--- src/rtl/bct_pkg.sv ---
// Shared types and defaults for the 68000 bus cycle terminator.
// Region order below is also the select priority order (lowest index wins).
package bct_pkg;

   localparam int NUM_SEL          = 8;
   localparam int DEF_ROM_WAIT     = 1;
   localparam int DEF_RAM_WAIT     = 1;
   localparam int DEF_IO_WAIT      = 4;
   localparam int DEF_CAN_WAIT     = 8;
   localparam int DEF_CW           = 8;
   localparam int DEF_TIMEOUT      = 255;

   typedef enum logic [3:0] {
      REG_ROM,
      REG_RAM,
      REG_IO,
      REG_CAN,
      REG_DRAM,
      REG_GRAPHICS,
      REG_DMA,
      REG_OFFBOARD,
      REG_NONE
   } region_e;

   typedef enum logic [1:0] {
      ST_IDLE,
      ST_WAIT,
      ST_ACK,
      ST_BERR
   } state_e;

   function automatic logic is_internal(region_e r);
      return r inside {REG_ROM, REG_RAM, REG_IO, REG_CAN};
   endfunction

   function automatic logic is_external(region_e r);
      return r inside {REG_DRAM, REG_GRAPHICS, REG_DMA, REG_OFFBOARD};
   endfunction

endpackage

--- src/rtl/bus_cycle_terminator_if.sv ---
// CPU strobe, decoder select and controller acknowledge bundle for the terminator.
// The master side is the CPU/decoder world; the slave side is the terminator.
interface bus_cycle_terminator_if;

   logic AS_L;
   logic OnChipRomSelect_H;
   logic OnChipRamSelect_H;
   logic IOSelect_H;
   logic CanBusSelect_H;
   logic DramSelect_H;
   logic GraphicsCS_L;
   logic DMASelect_L;
   logic OffBoardMemory_H;
   logic DramDtack_L;
   logic GraphicsDtack_L;
   logic DmaDtack_L;
   logic OffBoardDtack_L;
   logic DTACK_L;
   logic BERR_L;
   logic DecodeConflict_H;
   logic CycleActive_H;

   modport master (
      output AS_L, OnChipRomSelect_H, OnChipRamSelect_H, IOSelect_H, CanBusSelect_H,
             DramSelect_H, GraphicsCS_L, DMASelect_L, OffBoardMemory_H,
             DramDtack_L, GraphicsDtack_L, DmaDtack_L, OffBoardDtack_L,
      input  DTACK_L, BERR_L, DecodeConflict_H, CycleActive_H
   );

   modport slave (
      input  AS_L, OnChipRomSelect_H, OnChipRamSelect_H, IOSelect_H, CanBusSelect_H,
             DramSelect_H, GraphicsCS_L, DMASelect_L, OffBoardMemory_H,
             DramDtack_L, GraphicsDtack_L, DmaDtack_L, OffBoardDtack_L,
      output DTACK_L, BERR_L, DecodeConflict_H, CycleActive_H
   );

endinterface

--- src/rtl/bct_region_encoder.sv ---
// Fixed-priority encoder from active-high selects to a region, plus a
// multiple-select flag. Bit 0 (ROM) has the highest priority.
module bct_region_encoder
   import bct_pkg::*;
(
   input  logic [NUM_SEL-1:0] sel_h,
   output region_e            region,
   output logic               conflict
);

   always_comb begin
      region = REG_NONE;
      for (int i = NUM_SEL - 1; i >= 0; i--) begin
         if (sel_h[i]) region = region_e'(4'(i));
      end
   end

   // clearing the lowest set bit leaves something only if two or more were set
   assign conflict = |(sel_h & (sel_h - NUM_SEL'(1)));

endmodule

--- src/rtl/bus_cycle_terminator.sv ---
// Generates DTACK_L / BERR_L for every 68000 bus cycle from the decoder selects.
//
//   state   | meaning
//   --------+-----------------------------------------------------------
//   IDLE    | no cycle; region latched when AS_L is sampled low
//   WAIT    | counting internal wait states or waiting for external ack
//   ACK     | DTACK_L held low until AS_L is sampled high
//   BERR    | BERR_L held low until AS_L is sampled high
module bus_cycle_terminator
   import bct_pkg::*;
#(
   parameter int ROM_WAIT = DEF_ROM_WAIT,
   parameter int RAM_WAIT = DEF_RAM_WAIT,
   parameter int IO_WAIT  = DEF_IO_WAIT,
   parameter int CAN_WAIT = DEF_CAN_WAIT,
   parameter int CW       = DEF_CW,
   parameter int TIMEOUT  = DEF_TIMEOUT
) (
   input logic                   Clk,
   input logic                   Reset_L,
   bus_cycle_terminator_if.slave bus
);

   // timeout runs as a down-counter: loaded at cycle start, BERR at zero
   localparam logic [CW-1:0] TO_LOAD = CW'(TIMEOUT - 1);

   state_e          state_q, state_d;
   region_e         region_q, region_d;
   logic [CW-1:0]   waitcnt_q, waitcnt_d;
   logic [CW-1:0]   tocnt_q, tocnt_d;
   logic            dtack_l_q, dtack_l_d;
   logic            berr_l_q, berr_l_d;
   logic            conflict_q, conflict_d;
   logic            active_q, active_d;

   logic [NUM_SEL-1:0] sel_h;
   region_e            enc_region;
   logic               enc_conflict;
   logic               ext_dtack_l;

   assign sel_h = {bus.OffBoardMemory_H, ~bus.DMASelect_L, ~bus.GraphicsCS_L,
                   bus.DramSelect_H, bus.CanBusSelect_H, bus.IOSelect_H,
                   bus.OnChipRamSelect_H, bus.OnChipRomSelect_H};

   bct_region_encoder u_enc (
      .sel_h    (sel_h),
      .region   (enc_region),
      .conflict (enc_conflict)
   );

   function automatic logic [CW-1:0] wait_for(region_e r);
      case (r)
         REG_ROM: return CW'(ROM_WAIT);
         REG_RAM: return CW'(RAM_WAIT);
         REG_IO:  return CW'(IO_WAIT);
         REG_CAN: return CW'(CAN_WAIT);
         default: return '0;
      endcase
   endfunction

   always_comb begin
      ext_dtack_l = 1'b1;
      case (region_q)
         REG_DRAM:     ext_dtack_l = bus.DramDtack_L;
         REG_GRAPHICS: ext_dtack_l = bus.GraphicsDtack_L;
         REG_DMA:      ext_dtack_l = bus.DmaDtack_L;
         REG_OFFBOARD: ext_dtack_l = bus.OffBoardDtack_L;
         default:      ext_dtack_l = 1'b1;
      endcase
   end

   always_comb begin
      state_d    = state_q;
      region_d   = region_q;
      waitcnt_d  = waitcnt_q;
      tocnt_d    = tocnt_q;
      dtack_l_d  = dtack_l_q;
      berr_l_d   = berr_l_q;
      conflict_d = conflict_q;

      unique case (state_q)
         ST_IDLE: begin
            if (!bus.AS_L) begin
               region_d  = enc_region;
               waitcnt_d = wait_for(enc_region);
               tocnt_d   = TO_LOAD;
               state_d   = ST_WAIT;
               if (enc_conflict) conflict_d = 1'b1;
            end
         end
         ST_WAIT: begin
            if (bus.AS_L) begin
               state_d = ST_IDLE;
            end else if (is_internal(region_q)) begin
               if (waitcnt_q == '0) begin
                  state_d   = ST_ACK;
                  dtack_l_d = 1'b0;
               end else begin
                  waitcnt_d = waitcnt_q - CW'(1);
               end
            end else if (is_external(region_q) && !ext_dtack_l) begin
               state_d   = ST_ACK;
               dtack_l_d = 1'b0;
            end else if (tocnt_q == '0) begin
               state_d  = ST_BERR;
               berr_l_d = 1'b0;
            end else begin
               tocnt_d = tocnt_q - CW'(1);
            end
         end
         ST_ACK, ST_BERR: begin
            if (bus.AS_L) begin
               state_d   = ST_IDLE;
               dtack_l_d = 1'b1;
               berr_l_d  = 1'b1;
            end
         end
      endcase

      active_d = (state_d != ST_IDLE);
   end

   always_ff @(posedge Clk) begin
      if (!Reset_L) begin
         state_q    <= ST_IDLE;
         region_q   <= REG_NONE;
         waitcnt_q  <= '0;
         tocnt_q    <= '0;
         dtack_l_q  <= 1'b1;
         berr_l_q   <= 1'b1;
         conflict_q <= 1'b0;
         active_q   <= 1'b0;
      end else begin
         state_q    <= state_d;
         region_q   <= region_d;
         waitcnt_q  <= waitcnt_d;
         tocnt_q    <= tocnt_d;
         dtack_l_q  <= dtack_l_d;
         berr_l_q   <= berr_l_d;
         conflict_q <= conflict_d;
         active_q   <= active_d;
      end
   end

   assign bus.DTACK_L          = dtack_l_q;
   assign bus.BERR_L           = berr_l_q;
   assign bus.DecodeConflict_H = conflict_q;
   assign bus.CycleActive_H    = active_q;

endmodule

--- src/flat_wrapper.sv ---
// flat-port wrapper written by rule: the top's interface ports become plain ports
module bus_cycle_terminator_flat import bct_pkg::*;
#(
   parameter int ROM_WAIT = DEF_ROM_WAIT,
   parameter int RAM_WAIT = DEF_RAM_WAIT,
   parameter int IO_WAIT  = DEF_IO_WAIT,
   parameter int CAN_WAIT = DEF_CAN_WAIT,
   parameter int CW       = DEF_CW,
   parameter int TIMEOUT  = DEF_TIMEOUT
)
  (Clk, Reset_L, bus_AS_L, bus_OnChipRomSelect_H, bus_OnChipRamSelect_H, bus_IOSelect_H, bus_CanBusSelect_H, bus_DramSelect_H, bus_GraphicsCS_L, bus_DMASelect_L, bus_OffBoardMemory_H, bus_DramDtack_L, bus_GraphicsDtack_L, bus_DmaDtack_L, bus_OffBoardDtack_L, bus_DTACK_L, bus_BERR_L, bus_DecodeConflict_H, bus_CycleActive_H);
  bus_cycle_terminator_if bus_i ();
  input logic Clk;
  input logic Reset_L;
  input wire logic [$bits(bus_i.AS_L)-1:0] bus_AS_L;
  input wire logic [$bits(bus_i.OnChipRomSelect_H)-1:0] bus_OnChipRomSelect_H;
  input wire logic [$bits(bus_i.OnChipRamSelect_H)-1:0] bus_OnChipRamSelect_H;
  input wire logic [$bits(bus_i.IOSelect_H)-1:0] bus_IOSelect_H;
  input wire logic [$bits(bus_i.CanBusSelect_H)-1:0] bus_CanBusSelect_H;
  input wire logic [$bits(bus_i.DramSelect_H)-1:0] bus_DramSelect_H;
  input wire logic [$bits(bus_i.GraphicsCS_L)-1:0] bus_GraphicsCS_L;
  input wire logic [$bits(bus_i.DMASelect_L)-1:0] bus_DMASelect_L;
  input wire logic [$bits(bus_i.OffBoardMemory_H)-1:0] bus_OffBoardMemory_H;
  input wire logic [$bits(bus_i.DramDtack_L)-1:0] bus_DramDtack_L;
  input wire logic [$bits(bus_i.GraphicsDtack_L)-1:0] bus_GraphicsDtack_L;
  input wire logic [$bits(bus_i.DmaDtack_L)-1:0] bus_DmaDtack_L;
  input wire logic [$bits(bus_i.OffBoardDtack_L)-1:0] bus_OffBoardDtack_L;
  output wire logic [$bits(bus_i.DTACK_L)-1:0] bus_DTACK_L;
  output wire logic [$bits(bus_i.BERR_L)-1:0] bus_BERR_L;
  output wire logic [$bits(bus_i.DecodeConflict_H)-1:0] bus_DecodeConflict_H;
  output wire logic [$bits(bus_i.CycleActive_H)-1:0] bus_CycleActive_H;
  assign bus_i.AS_L = bus_AS_L;
  assign bus_i.OnChipRomSelect_H = bus_OnChipRomSelect_H;
  assign bus_i.OnChipRamSelect_H = bus_OnChipRamSelect_H;
  assign bus_i.IOSelect_H = bus_IOSelect_H;
  assign bus_i.CanBusSelect_H = bus_CanBusSelect_H;
  assign bus_i.DramSelect_H = bus_DramSelect_H;
  assign bus_i.GraphicsCS_L = bus_GraphicsCS_L;
  assign bus_i.DMASelect_L = bus_DMASelect_L;
  assign bus_i.OffBoardMemory_H = bus_OffBoardMemory_H;
  assign bus_i.DramDtack_L = bus_DramDtack_L;
  assign bus_i.GraphicsDtack_L = bus_GraphicsDtack_L;
  assign bus_i.DmaDtack_L = bus_DmaDtack_L;
  assign bus_i.OffBoardDtack_L = bus_OffBoardDtack_L;
  assign bus_DTACK_L = bus_i.DTACK_L;
  assign bus_BERR_L = bus_i.BERR_L;
  assign bus_DecodeConflict_H = bus_i.DecodeConflict_H;
  assign bus_CycleActive_H = bus_i.CycleActive_H;
  bus_cycle_terminator #(.ROM_WAIT(ROM_WAIT), .RAM_WAIT(RAM_WAIT), .IO_WAIT(IO_WAIT), .CAN_WAIT(CAN_WAIT), .CW(CW), .TIMEOUT(TIMEOUT)) u_core (.Clk(Clk), .Reset_L(Reset_L), .bus(bus_i));
endmodule
--- config.mk ---
export PLATFORM = ihp-sg13g2
export DESIGN_NAME = bus_cycle_terminator_flat
export DESIGN_NICKNAME = d
export VERILOG_FILES = /design/src/rtl/bct_pkg.sv /design/src/rtl/bus_cycle_terminator_if.sv /design/src/rtl/bct_region_encoder.sv /design/src/rtl/bus_cycle_terminator.sv /design/src/flat_wrapper.sv
export SDC_FILE = /design/constraint.sdc
export NUM_CORES = 1
export LEC_CHECK = 0
export ABC_AREA = 1
export BUFFER_PORTS_ARGS = -buffer_cell sg13g2_buf_2
export CORE_ASPECT_RATIO = 1.25
export CORE_MARGIN = 20
export CORE_UTILIZATION = 40
export CTS_BUF_LIST = sg13g2_buf_4
export DETAILED_ROUTE_END_ITERATION = 7
export HOLD_SLACK_MARGIN = 0.05
export MAX_ROUTING_LAYER = Metal4
export PLACE_DENSITY = 0.66
export SLEW_MARGIN = 15
export SYNTH_ARGS = -nofsm -noshare
export SYNTH_HDL_FRONTEND = slang
export SYNTH_SLANG_ARGS = --single-unit
--- constraint.sdc ---
create_clock -name Clk -period 1.9 [get_ports Clk]
set_input_delay 0.095 -clock Clk [delete_from_list [all_inputs] [get_ports Clk]]
set_output_delay 0.095 -clock Clk [all_outputs]
set_load 0.005 [all_outputs]
After elaboration in Yosys (flattened, before gate mapping)
Cells that the tools add are included.

cells by class
  add/sub/neg operators = 3
  $mul = 0
  divide/modulo/power cells = 0
  magnitude comparators = 0
  eq/ne operators = 24
  shifts and indexed selects = 0
  mux-type cells = 40
  bitwise operators = 4
  reduce and logical (&&, ||, !) cells = 21

operators with widths
  cell                                                                    count
  8-bit 2-to-1 mux                                                        9
  4-bit 2-to-1 mux                                                        8
  8-bit one-hot mux with 2 select lines                                   2
  8-bit by 1-bit subtractor with 8-bit output (second input constant)     3
  4-bit by 2-bit equality test with 1-bit output (second input constant)  4
  4-bit by 3-bit equality test with 1-bit output (second input constant)  4
  8-bit logical NOT                                                       2
  2-bit 2-to-1 mux                                                        7
  2-bit != test (second input constant)                                   7
  4-bit one-hot mux with 3 select lines                                   1
  6-bit AND reduction                                                     2
  5-bit AND reduction                                                     2
  1-bit 2-to-1 mux                                                        9
  8-bit AND                                                               1
  4-bit by 1-bit equality test with 1-bit output (second input constant)  2
  4-bit logical NOT                                                       2
  4-bit nonzero test                                                      2
  8-bit OR reduction                                                      1
  2-bit one-hot mux with 3 select lines                                   1
  2-bit nonzero test                                                      3
  2-bit equality test (second input constant)                             2
  2-bit by 1-bit != test with 1-bit output (second input constant)        2
  1-bit one-hot mux with 2 select lines                                   2
  1-bit one-hot mux with 4 select lines                                   1
  10 further kinds                                                        13

word-level totals
  register bits after elaboration = 26
  latch bits = 0
  RAM bits = 0
  bits in read-only memories = 0
  input bits = 15
  output and inout bits = 4
  memories = 0

Logic depth before layout (Yosys ltp)
Gate-level depths: netlist of run 1.

  depth in word-level cells = 13
  mapped depth = 10

Cells and area by module
From an unflattened synthesis of run 1, not the netlist that was laid out.

second synthesis, totals
  cell total of the unflattened synthesis = 250
  area, all modules = 3,095.3 µm²

by module, submodules not included
  module                times used  cells each  area each (µm²)
  bus_cycle_terminator  1           214         2,815.9
  bct_region_encoder    1           36          279.4

Worst setup path after synthesis of run 1
No wires, ideal clock.

  path kind = register to register
  start point = register u_core.tocnt_q[0]
  end point = register u_core.tocnt_q[6]
  library setup time = 0.123 ns
  data arrival time = 0.984 ns
  setup slack = 0.793 ns
  cell stages (with the launch flop) = 10
  path through = dfrbpq_1 nor2_2 nand3_1 nor2_2 nand3_1 nor2_2 nand2_2 nand2_2 nand2_1 a21oi_2

on the way
  cells in the longest elaborated chain, start to end = 6

RTL lines
  element                                      line                         text
  start: declaration                           bus_cycle_terminator.sv:30   logic [CW-1:0] tocnt_q, tocnt_d;
  start signal: assignment                     bus_cycle_terminator.sv:137  tocnt_q <= tocnt_d;
  8-bit by 1-bit subtractor with 8-bit output  bus_cycle_terminator.sv:108  tocnt_d = tocnt_q - CW'(1);
  8-bit 2-to-1 mux                             bus_cycle_terminator.sv:104  end else if (tocnt_q == '0) begin
  8-bit 2-to-1 mux                             bus_cycle_terminator.sv:101  end else if (is_external(region_q) && !ext_dtack_l) begin
  8-bit 2-to-1 mux                             bus_cycle_terminator.sv:94   end else if (is_internal(region_q)) begin
  8-bit 2-to-1 mux                             bus_cycle_terminator.sv:92   if (bus.AS_L) begin
  8-bit one-hot mux with 2 select lines        bus_cycle_terminator.sv:81   unique case (state_q)

Several ways; a longest one is shown, not always the timed one. The select of a mux whose other input is x is not followed.
A chain may end at the register's enable or synchronous reset.

Worst setup path in the final report of run 1
  start point = register u_core.state_q[0]
  end point = register u_core.tocnt_q[0]

on the way
  cells in the longest elaborated chain, start to end = 3

RTL lines
  element                                                                              line                         text
  start: declaration                                                                   bus_cycle_terminator.sv:27   state_e state_q, state_d;
  start signal: assignment                                                             bus_cycle_terminator.sv:134  state_q <= state_d;
  2-bit by 1-bit equality test with 1-bit output or 2-bit logical NOT (tied branches)  bus_cycle_terminator.sv:81
  2-bit != test (no line) or 2-bit nonzero test (tied branches)                        --
  6-bit AND reduction (no line)                                                        --

Several ways; a longest one is shown, not always the timed one.

==> results by stage, run 1 <==
Global routing:
- The aggregate global routing overflow is 0.
- Entering global routing, the biggest net connects 9 pins.
- The number of antenna violations at the first check in global routing is 0.
- The first-pass GRT wire length is 7610 µm.
- The number of global-route vias before repair is 1402.
- In the global route stage, overall resource usage came out at 5.95%.

STA:
- Setup violations remaining at the end of the flow were counted as 0.
- Dividing the final minimum period by the clock period gives roughly three quarters.
- The worst path setup slack after routing is 0.484 ns.
- The number of max-fanout violations in the final report is 0.
- Measured against its own limit, the worst slew margin works out to 88.4%.
- The final number of hold-violating endpoints was 0.
- The number of pins with negative max-slew slack in the final report is 0.
- The top achievable clock speed is just over 0.7 GHz.
- For the pin with the worst max-slew slack, the measured transition is approximately 0.3 ns.
- The summed negative setup slack over all endpoints is 0 ns.
- The clock arrives with around 0.0043 ns of skew.
- The clock period could shrink to around 1.4 ns.
- Setup repair after global routing left no endpoint under its margin.

Worst setup path:
- The startpoint of the lowest-slack register-to-register path is u_core.state_q[0]$_SDFF_PN0_.
- The kind of launch point of the worst setup path is a flop.
- The path type of the worst setup path is reg -> reg.
- The end of the worst register-to-register path is u_core.tocnt_q[0]$_SDFFE_PN0P_.
- The largest fanout on the critical path is 8.
- The most critical setup path has its startpoint at u_core.state_q[0]$_SDFF_PN0_.
- Measured in cells, the most critical reg-to-reg path has a length of 6.
- For the worst setup path, the data arrival time is between 1 and 1.5 ns.
- The worst setup path is captured at a flop.
- The most critical setup path has its endpoint at u_core.tocnt_q[0]$_SDFFE_PN0P_.
- STA puts the critical path data required time at between 1.5 and 2 ns.
- The worst register-to-register path has a setup slack of approximately 0.48 ns.

Synth:
- The fraction of the yosys area taken by sequential cells is 42.8%.
- After synthesis, the mean cell area works out to about 13 µm².
- For this run, the leading register cell type out of synthesis is sg13g2_dfrbpq_1.
- The netlist uses 23 different library cells.
- The number of warnings issued by yosys is 1.
- The post-synthesis cell area is between 2000 and 3000 µm².
- In this run, synthesis produced a sequential element count of 26.
- The portion of synthesized cell area occupied by the leading cell type is a little over two fifths.
- The commonest cells after synthesis are sg13g2_nand2_1, sg13g2_inv_1, sg13g2_nor2_1.
- By instance count, the leading cell after synthesis is sg13g2_nand2_1.
- The cell type with the highest aggregate area in the netlist is sg13g2_dfrbpq_1.
- The synthesized netlist cell count is between 200 and 250.
- Ranked by total cell area, the synthesized netlist is headed by sg13g2_dfrbpq_1, sg13g2_nand2_1, sg13g2_nor2_1.

Placed design:
- The wire-length estimate of the detail-placed layout is approximately 4000 µm.
- The global placer's final weighted congestion is about 0.63.
- The placed cell count is between 200 and 300.
- The count of buffers from port buffering is 18.
- OpenSTA, run right after detailed placement, puts the worst setup slack at between 0.5 and 0.6 ns.

Floorplanning:
- The starting utilization of the core area is a little over two fifths.
- The die covers between 15000 and 20000 µm².
- The floorplan step set the die width to 117 µm.
- The height of the die is approximately 140 µm.
- The number of tap instances is 0.
- The number of standard-cell rows in the floorplan is 24.
- The area of the core is 6970 µm².
- The top-level port count is 19.

Drt:
- The count of routing violations after the opening detailed-route iteration is 40.
- After detailed routing, the average wire length per cell comes to 16.7 µm.
- The routed design uses 1970 µm of Metal3 wire.
- The count of TritonRoute iterations in the first routing pass is 4.
- The total via count in the routed design is approximately 1500.
- The antenna violation net count after detailed routing is 0.
- The via density per instance is around 5.2.
- The length of routed Metal4 wiring is about 86 µm.
- For this block, wires on Metal2 add up to roughly 2700 µm.
- The DRC violation count after routing is 0.
- The final layout contains routed wiring with a total length of 4790 µm.

Power and ir drop:
- The overall power of the completed layout is approximately 1.2 mW.
- The largest vdd supply drop is approximately 0.0026 V.
- The analysis attributes to cell leakage a power of ~230 nW.
- The cell area power density is 351 nW/µm².

Cells and area:
- The number of standard cells in the layout, taps in and fillers out is 287.
- The area growth from synthesis to layout is 14.7%.
- The total of fill cells in the finished design is 451.
- The number of diodes is 0.
- The count of nets after finishing is between 300 and 400.
- The post-route netlist has between 10 and 15% of its cells at a drive strength greater than 1.

Clocking:
- After clock tree synthesis, the clock-pin slew on the worst setup and hold paths is approximately 0.050 ns.
- The post-CTS setup repair buffer count is 0.
- The maximum number of buffers from clock root to sink is 2.
- The clock sink count is 26.
- The later-pin clock latency in the skew report is between 0.15 and 0.2 ns.
- The deepest level of the CTS H-tree is 2.
- The hold-fix buffer count after cts is 0.
- The number of cells upsized or downsized after cts is 0.
- TritonCTS built the clock tree.
- The clock root buffer master is sg13g2_buf_4.
- The total clock buffers created by CTS is 5.

Hold path:
- In this run the most critical hold path is launched from bus_AS_L.
- The path type of the worst min-delay path is in -> reg.

Flow run:
- Across the run, the number of max-cap violations was 0.

Run status:
- The flow ran to the end, and the final reports show no timing, DRC or antenna violations.
==> cells in the final DEF (no fill, tap or decap), drive strengths merged <==
| master | count |
|---|---|
| a22oi | 6 |
| nand2b | 5 |
| nand4 | 3 |
| and3 | 1 |
| nand2 | 51 |
| nor2b | 3 |
| buf | 28 |
| xnor2 | 3 |
| and2 | 1 |
| inv | 38 |
| a21oi | 29 |
| tiehi | 26 |
| o21ai | 10 |
| nor2 | 35 |
| dfrbpq | 26 |
| nor3 | 5 |
| nand3 | 17 |
==> cell families after synthesis <==
| kind of cell | count (synthesis) | synth area share, % |
|---|---|---|
| xor+xnor | 3 | 1.46 |
| simple gates | 121 | 33.0 |
| other cells | 1 | 0.244 |
| flops | 26 | 42.8 |
| buf+inv | 39 | 7.50 |
| compound gates | 45 | 15.0 |
==> per-stage QoR <==
stage          util [%]  hold WS (ns)  instance area [µm²]
2_1_floorplan         -         0.159                 3160
3_3_place_gp       47.8         0.254                 3330
3_5_place_dp       47.8         0.259                 3330
4_1_cts            49.0        0.0502                 3420
5_1_grt            49.0        0.0669                 3420
6_report           49.0        0.0625                 3420
==> routing by layer <==
layer	up-vias	global-route usage, %	part of all wire, %
Metal3	19	6.25	41
Metal5	-	-	0
Metal2	615	11.5	57
Metal1	858	-	-
Metal4	0	0	1.8
==> critical path, cell delays in order, from the launching register on <==
cell and delay, ns:
sg13g2_dfrbpq_1 0.23, sg13g2_inv_1 0.13, sg13g2_nor2_1 0.27, sg13g2_inv_1 0.25
sg13g2_nor2_1 0.21, sg13g2_a21oi_1 0.12, sg13g2_nor2_1 0.08
==> cell type report <==
cell class	count	area (µm²)	share of cell area [%]
multi-input cells	169	1470	43.1
clock inverters	2	10.9	0.319
inverters	36	198	5.79
clock buffers	5	72.6	2.12
tie cells	26	189	5.52
flip-flops and latches	26	1270	37.3
repair buffers	23	200	5.84
==> flip-flops by register name, indices dropped and copies added, names as in the netlist <==
register                     count
u_core.tocnt_q                   8
u_core.waitcnt_q                 8
u_core.region_q                  4
u_core.state_q                   2
u_core.bus.BERR_L                1
u_core.bus.CycleActive_H         1
u_core.bus.DTACK_L               1
u_core.bus.DecodeConflict_H      1
==> worst min path at each step <==
stage	to	slack (ns)	cells after the start
floorplan	u_core.bus.CycleActive_H$_SDFF_PN0_	0.16	1
global placement	u_core.bus.CycleActive_H$_SDFF_PN0_	0.25	2
detailed placement	u_core.bus.CycleActive_H$_SDFF_PN0_	0.26	2
CTS	u_core.bus.CycleActive_H$_SDFF_PN0_	0.05	2
global route	u_core.bus.CycleActive_H$_SDFF_PN0_	0.07	2
finish	u_core.bus.CycleActive_H$_SDFF_PN0_	0.06	2
==> power breakdown <==
group	switching, mW	internal (mW)	total (mW)
Sequential	0.0188	0.779	0.798
Clock	0.111	0.100	0.212
Combinational	0.120	0.0687	0.188
Total	0.250	0.948	1.20
Power figures use the tool's default switching activity.
==> inputs of run 2 (changes only) <==
==> constraint.sdc (replaced) <==
create_clock -name Clk -period 1.45 [get_ports Clk]
set_input_delay 0.0725 -clock Clk [delete_from_list [all_inputs] [get_ports Clk]]
set_output_delay 0.0725 -clock Clk [all_outputs]
set_load 0.005 [all_outputs]
==> run 2 against run 1 <==
Worst hold slack improved by 0.021 ns. Clock skew is essentially flat. Final cell count grew 2.1%. Via count increased by 3.2%. Non-clock buffer count grew 6. Global-route usage grew 0.56 points. Largest cell class unchanged.
==> results by stage, run 2 (synthesized netlist as in run 1, its figures left out) <==
Worst setup path:
- For this run, the slowest stage of the critical path takes roughly 0.21 ns.
- Along the worst path, the maximum fanout reaches 6.
- The path type of the worst setup path is reg -> reg.
- The critical path goes through nor2_2, nand3_1, nor2_2, nand3_1, nor2_2, nand2_2, nand2_2, nand2_1, a21oi_2.
- The critical path data required time is around 1.5 ns.
- The largest individual stage delay along the critical path comes from the cell sg13g2_dfrbpq_1.
- The worst setup path is captured at a flop.
- The data arrival time at the worst-slack endpoint is 1.35 ns.
- The kind of launch point of the worst setup path is a flop.
- The cell that appears most often on the critical path is sg13g2_nor2_2.

Clocking:
- The later pin in the worst-skew pair is clocked with a latency of 0.20 ns.
- The total clock buffers created by CTS is 5.
- In this run the clock root is driven by a sg13g2_buf_4.
- Gates resized during post-CTS repair numbered 0.
- The longest clock path from root to sink contains 2 buffers.
- The clock sink count is 26.
- The clock tree from TritonCTS is done.
- The clock tree synthesis step divided the H-tree into 2 levels.
- The clock edge transition at the registers on the reported setup and hold paths is 0.05 ns.
- The post-CTS setup repair buffer count is 0.
- The hold-fix buffer count after cts is 1.

Drt:
- The detail route stage leaves a number of antenna-violating nets equal to 0.
- After detailed routing, the number of remaining DRC violations is 0.
- The first routing iteration left 40 violations.
- The total via count in the routed design is around 1500.
- The first detailed-routing pass ran for 4 iterations.
- For this block, the routed nets add up to 5030 µm of wire.
- The average wire per cell in the routed design is 17.2 µm.
- Using the TritonRoute via totals, the vias-per-cell ratio works out to 5.26.

Placed design:
- The wire-length estimate of the detail-placed layout is roughly 4000 µm.
- During placement, the flow inserted port buffers numbering 18.
- Including well taps, the total number of placed cells is roughly 290.
- The global placer's final weighted congestion is around 0.64.

STA:
- The worst pin sits at a relative slew slack of around 90%.
- The number of max-fanout violations in the final report came to 0.
- The final number of hold-violating endpoints is 0.
- The number of pins with negative max-slew slack in the final report is 0.
- Hold timing on the final database bottoms out at a slack of roughly 0.083 ns.
- Setup repair after global routing left no endpoint under its margin.
- At the pin with the least slew margin, the transition time is 0.207 ns.
- The final critical-path share of the clock period is between 80% and 90%.
- On the final layout, the worst clock skew is 0.00402 ns.
- Setup violations remaining at the end of the flow were counted as 0.
- The summed negative setup slack over all endpoints is 0 ns.
- The routed design could run at a clock period as short as approximately 1.3 ns.
- Derived from the worst setup path, the maximum achievable clock frequency is between 0.7 and 0.8 GHz.

Power and ir drop:
- Summed over all cells, the static leakage comes to around 230 nW.
- Across the VDD grid, the largest voltage drop is between 0.01 and 0.015 V.
- The cell area power density is around 460 nW/µm².

Global routing:
- The number of antenna violations at the first check in global routing is 0.
- The number of global-route vias before repair is 1558.
- For this run, the total global-route usage over all layers was measured as around 6.5%.
- The largest net degree at the start of global routing is 9.
- The first-pass GRT wire length is roughly 8400 µm.
- Summed over all layers, the global routing overflow is 0.

Floorplanning:
- The height of the die is roughly 140 µm.
- The number of standard-cell rows in the floorplan is 24.
- The floorplan step defined a die boundary enclosing 16000 µm².
- The initial utilization of the core area, before any placement, comes to 42.7%.
- The area of the core is 6970 µm².
- The design received a total of 0 well taps at floorplan.
- The die is between 100 and 150 µm wide.
- The top-level port count is 19.

Cells and area:
- The count of nets after finishing is 308.
- The share of post-route cells with drive strength above 1 is around an eighth.
- The most common library cell in the layout ignoring fill and taps is sg13g2_nand2_1.
- The top cell types in the final layout, fill and taps aside, are sg13g2_nand2_1, sg13g2_inv_1, sg13g2_nor2_1.
- For this run, the share of the core covered by cells in the final layout is around half.
- The area added between synthesis and finish is 16.6%.
- The largest registers in the layout are u_core.tocnt_q x8, u_core.waitcnt_q x8, u_core.region_q x4.
- Counting the fill cells in the layout gives 444.
- After the flow finishes, the layout carries non-filler instances totaling ~290.
- The repair_antennas step left the layout with diodes totalling 0.

Flow run:
- Max-cap violations in this run came to 0.

Run status:
- The flow ran to the end, and the final reports show no timing, DRC or antenna violations.

Hold path:
- In this run the worst hold path is classified as in -> reg.
[run 2: cell count changes in the layout (fill, tap and decap cells not counted)]
cell / previous run / this run
sg13g2_buf_1: 5 / 9
sg13g2_buf_2: 18 / 19
sg13g2_dlygate4sd3_1: 0 / 1
[run 2: metrics by stage]
stage,instance area (µm²),total power [mW],worst slack (ns)
2_1_floorplan,3160,1.24,0.343
3_3_place_gp,3370,1.31,0.248
3_5_place_dp,3370,1.31,0.207
4_1_cts,3470,1.61,0.186
5_1_grt,3470,1.67,0.0157
6_report,3470,1.59,0.170
[run 2: path summary, 6_finish.rpt]
| kind | start | slack [ns] | cells after the start | endpoint |
|---|---|---|---|---|
| setup reg to reg | u_core.tocnt_q[0]$_SDFFE_PN0P_ | 0.17 | 9 | u_core.tocnt_q[4]$_SDFFE_PN0P_ |
| setup / recovery | u_core.tocnt_q[0]$_SDFFE_PN0P_ | 0.17 | 9 | u_core.tocnt_q[4]$_SDFFE_PN0P_ |
| hold / removal | bus_OnChipRomSelect_H | 0.08 | 4 | u_core.region_q[0]$_SDFFE_PN0P_ |
| hold reg to reg | u_core.waitcnt_q[7]$_SDFFE_PN0P_ | 0.29 | 1 | u_core.waitcnt_q[7]$_SDFFE_PN0P_ |
[run 2: worst max-delay path, delay by kind of cell, from the launching register on]
family,cells,cell delay [ns]
AOI/OAI and AO/OA,1,0.06
DFF,1,0.21
and+or+nand+nor,8,0.89
[run 2: layer usage]
layer / GRT usage (%) / vias to the layer above / wire length [µm]
Metal2: 12.1 / 668 / 2890
Metal5: - / - / 0
Metal1: - / 862 / -
Metal3: 7.20 / 10 / 2110
Metal4: 0 / 0 / 34
[run 2: layout make-up]
class,instances,area [µm²],area share (%)
Clock buffer,5,72.6,2.09
Clock inverter,2,10.9,0.314
Inverter,36,198,5.70
Multi-Input combinational cell,169,1470,42.4
Sequential cell,26,1270,36.7
Tie cell,26,189,5.44
Timing Repair Buffer,29,254,7.32
[run 2: report_power, final]
| part | internal [mW] | switching, mW |
|---|---|---|
| Sequential | 1.02 | 0.0238 |
| Clock | 0.132 | 0.158 |
| Combinational | 0.0964 | 0.163 |
==> inputs of run 3 (changes only) <==
--- a/config.mk
+++ b/config.mk
@@ -5,7 +5,6 @@
 export SDC_FILE = /design/constraint.sdc
 export NUM_CORES = 1
 export LEC_CHECK = 0
-export ABC_AREA = 1
 export BUFFER_PORTS_ARGS = -buffer_cell sg13g2_buf_2
 export CORE_ASPECT_RATIO = 1.25
 export CORE_MARGIN = 20
==> run 3 against run 2 <==
Sequential power barely moved. Clock skew rose by 0.00087 ns. Die area fell by 0.16%. Global-route usage rose by 0.31 points. Synthesized cell count fell by 15%. First-iteration DRC count rose by 35%. Critical path type unchanged. Design area fell by 1.3%. Worst hold slack improved by 0.0088 ns. Sequential share of layout area rose by 0.49 points. Clock-buffer cell count did not move.
==> results by stage, run 3 <==
Synth:
- For this run, the register share of the synthesized area comes to between 40% and 50%.
- For this run, the number of Yosys warnings is 1.
- Yosys instantiated no cell more often than sg13g2_dfrbpq_1.
- A synthesized cell averages 14.9 µm².
- The synthesized netlist contains 33 unique library cells.
- The portion of synthesized cell area occupied by the leading cell type is a little over two fifths.
- The biggest area contributor in the post-synthesis netlist is sg13g2_dfrbpq_1.
- Counting every instance in the synthesized netlist gives 200.
- Summing every instance area after synthesis gives between 2000 and 3000 µm².
- The commonest cells after synthesis are sg13g2_dfrbpq_1, sg13g2_o21ai_1, sg13g2_a21oi_1.
- Sorting the synthesized cells by area gives the leading types as sg13g2_dfrbpq_1, sg13g2_o21ai_1, sg13g2_a21oi_1.
- The flop and latch count out of synthesis is 26.
- Among all flip-flop cells after synthesis, the most frequent one is sg13g2_dfrbpq_1.

Floorplanning:
- In this run the standard cell core region covers ~7000 µm².
- The die is between 100 and 150 µm tall.
- The starting utilization of the core area is 42.6%.
- The number of tap instances is 0.
- The floorplan has 24 rows.
- The area of the die is around 16000 µm².
- The top-level port count is 19.
- The horizontal extent of the die is ~120 µm.

Clocking:
- Gates resized during post-CTS repair numbered 0.
- The root buffer cell chosen for the clock tree is sg13g2_buf_4.
- In this run the post-CTS setup repair buffer count came out at 0.
- The H-tree was split into 2 levels.
- The total clock buffers created by CTS is 5.
- After clock tree synthesis, the clock-pin slew on the worst setup and hold paths is about 0.05 ns.
- TritonCTS built the clock tree.
- The hold-fix buffer count after cts is 0.
- The maximum number of buffers from clock root to sink is 2.
- The clock sink count is 26.
- The later-pin clock latency in the skew report is ~0.19 ns.

Global routing:
- The first global-routing pass estimated 8760 µm of wire.
- The largest net degree at the start of global routing is 9.
- The number of antenna violations at the first check in global routing came to 0.
- Global routing finished with a remaining overflow of 0.
- The number of global-route vias before repair came to about 1500.
- In the global route stage, overall resource usage came out at under 10%.

Worst setup path:
- STA classifies the critical path endpoint as a flop.
- The largest fanout on the critical path is 7.
- The critical path is of the reg -> reg type.
- The critical path data required time is between 1.5 and 2 ns.
- The kind of launch point of the worst setup path is a flop.
- In this design, the stage delay of the slowest critical-path cell is 0.24 ns.
- For the worst setup path, the data arrival time is between 1 and 1.5 ns.
- Traced cell by cell, the critical path runs through nor4_2, and2_2, a221oi_1, buf_1, nand2b_1, a21oi_1.
- The slowest stage cell on the critical path is sg13g2_dfrbpq_1.

Drt:
- The average wire per cell in the routed design is ~21 µm.
- The antenna violation net count after detailed routing is 0.
- The count of TritonRoute iterations in the first routing pass is 4.
- The total via count in the routed design is about 1500.
- The DRC violation count after routing is 0.
- The wire length after detailed routing is around 5300 µm.
- The count of routing violations after the opening detailed-route iteration is 54.
- Using the TritonRoute via totals, the vias-per-cell ratio works out to just under 6.

STA:
- The summed negative setup slack over all endpoints is 0 ns.
- The number of pins with negative max-slew slack in the final report is 0.
- Setup violations remaining at the end of the flow were counted as 0.
- The relative max-transition margin is between 80% and 90%.
- The worst path setup slack after routing is approximately 0.25 ns.
- The final number of hold-violating endpoints is 0.
- Counting I/O delays and the setup requirement, the final critical path takes approximately 1.2 ns.
- The number of max-fanout violations in the final report is 0.
- The top achievable clock speed is 0.832 GHz.
- Setup repair after global routing left no endpoint under its margin.
- Dividing the final minimum period by the clock period gives roughly 83%.
- At the pin with the least slew margin, the transition time is approximately 0.36 ns.
- Between clock sinks in the finished design, the worst skew comes to 0.00489 ns.

Placed design:
- After legalization and detailed placement, the total HPWL measured around 4200 µm.
- Routability-driven placement finished with a final weighted congestion of around 0.66.
- The count of buffers from port buffering is 18.
- The placed instances occupy a cell area of 3340 µm².
- The placed cell count is around 250.
- The placement-stage worst setup slack is ~0.28 ns.

Cells and area:
- Counting the fill cells in the layout gives 450.
- The largest registers in the layout are u_core.tocnt_q x8, u_core.waitcnt_q x8, u_core.region_q x4.
- In the final layout, flip-flops and latches occupy approximately 1300 µm².
- The number of standard cells in the layout, taps in and fillers out is ~260.
- After routing the design area is 3430 µm².
- The area added between synthesis and finish is 15.3%.
- The multi-input combinational cells in the finished layout cover a total of around 1600 µm².
- In the layout the commonest cells are sg13g2_dfrbpq_1, sg13g2_tiehi, sg13g2_o21ai_1.
- In the final layout, the share of cells above drive strength 1 is between 10% and 20%.
- The repair_antennas step left the layout with diodes totalling 0.
- The count of nets after finishing is around 270.

Run status:
- The run finished with clean final reports.

Power and ir drop:
- The switching power of the nets is about 0.29 mW.
- The switching fraction of total power is about 19%.
- The largest vdd supply drop is 0.00369 V.
- The cell-internal power is about 1.2 mW.
- Dividing total power by cell area gives a power density of ~440 nW/µm².
- The portion of total power attributed to the clock network is 18.3%.
- The share of total power dissipated in sequential elements is between 60 and 70%.
- The combinational power share is 13.5%.
- After layout, the design draws a total of ~1.5 mW.
- The analysis attributes to cell leakage a power of ~230 nW.

Flow run:
- Max-cap violations in this run came to 0.

Hold path:
- The path type of the worst min-delay path is in -> reg.
[run 3: changes by cell type in the layout (fill, tap and decap cells not counted), moves of 9 or more]
cell / before / now
sg13g2_nand3_1: 17 / 8
sg13g2_inv_1: 37 / 16
sg13g2_o21ai_1: 10 / 25
sg13g2_nor2_1: 31 / 16
sg13g2_nand2_1: 48 / 16
[run 3: logic make-up (layout without fill, tap and decap cells)]
kind of cell / count (synthesis) / in the layout / share of synthesized area [%]
and+or+nand+nor: 92 / 92 / 29.6
AOI/OAI and AO/OA: 57 / 57 / 19.5
other: 1 / 26 / 0.244
DFF: 26 / 26 / 42.9
muxes: 4 / 4 / 3.18
buffers and inverters: 20 / 51 / 4.58
[run 3: critical path, delay by kind of cell, from the launching register on]
kind / cells / cell delay (ns)
buffers and inverters: 1 / 0.14
AOI/OAI and AO/OA: 2 / 0.18
and+or+nand+nor: 3 / 0.51
DFF: 1 / 0.24
[run 3: final timing paths]
path                                            startpoint                                        to  slack [ns]  cells after the start
setup / recovery            u_core.tocnt_q[0]$_SDFFE_PN0P_            u_core.tocnt_q[0]$_SDFFE_PN0P_        0.25                      6
hold / removal                                     Reset_L            u_core.tocnt_q[2]$_SDFFE_PN0P_        0.09                      3
setup reg to reg            u_core.tocnt_q[0]$_SDFFE_PN0P_            u_core.tocnt_q[0]$_SDFFE_PN0P_        0.25                      6
hold reg to reg   u_core.bus.DecodeConflict_H$_SDFFE_PN0P_  u_core.bus.DecodeConflict_H$_SDFFE_PN0P_        0.31                      2
[run 3: per-layer routing]
| layer | vias up | global-route usage (%) | wire length (µm) |
|---|---|---|---|
| Metal4 | 0 | 0 | 94 |
| Metal2 | 665 | 12.1 | 2810 |
| Metal1 | 829 | - | - |
| Metal3 | 20 | 7.93 | 2350 |
| Metal5 | - | - | 0 |
[run 3: cell type report]
cell class,count,share of cell area (%)
Sequential cell,26,37.2
Multi-Input combinational cell,153,45.3
Inverter,15,2.44
Timing Repair Buffer,29,7.10
Clock buffer,5,2.12
Tie cell,26,5.51
Clock inverter,2,0.318
[run 3: metrics by stage]
step	hold slack (ns)	utilization [%]
global route	0.0993	49.2
finish	0.0919	49.2
CTS	0.0864	49.2
global placement	0.290	48.0
floorplan	0.144	-
detailed placement	0.292	48.0
[run 3: power groups by stage]
| stage | combinational [mW] | clock, mW | sequential, mW |
|---|---|---|---|
| 2_1_floorplan | 0.145 | 0 | 1.03 |
| 4_1_cts | 0.203 | 0.289 | 1.03 |
| 3_5_place_dp | 0.202 | 0 | 1.04 |
| 5_1_grt | 0.230 | 0.312 | 1.03 |
| 6_report | 0.204 | 0.275 | 1.03 |
| 3_3_place_gp | 0.200 | 0 | 1.04 |
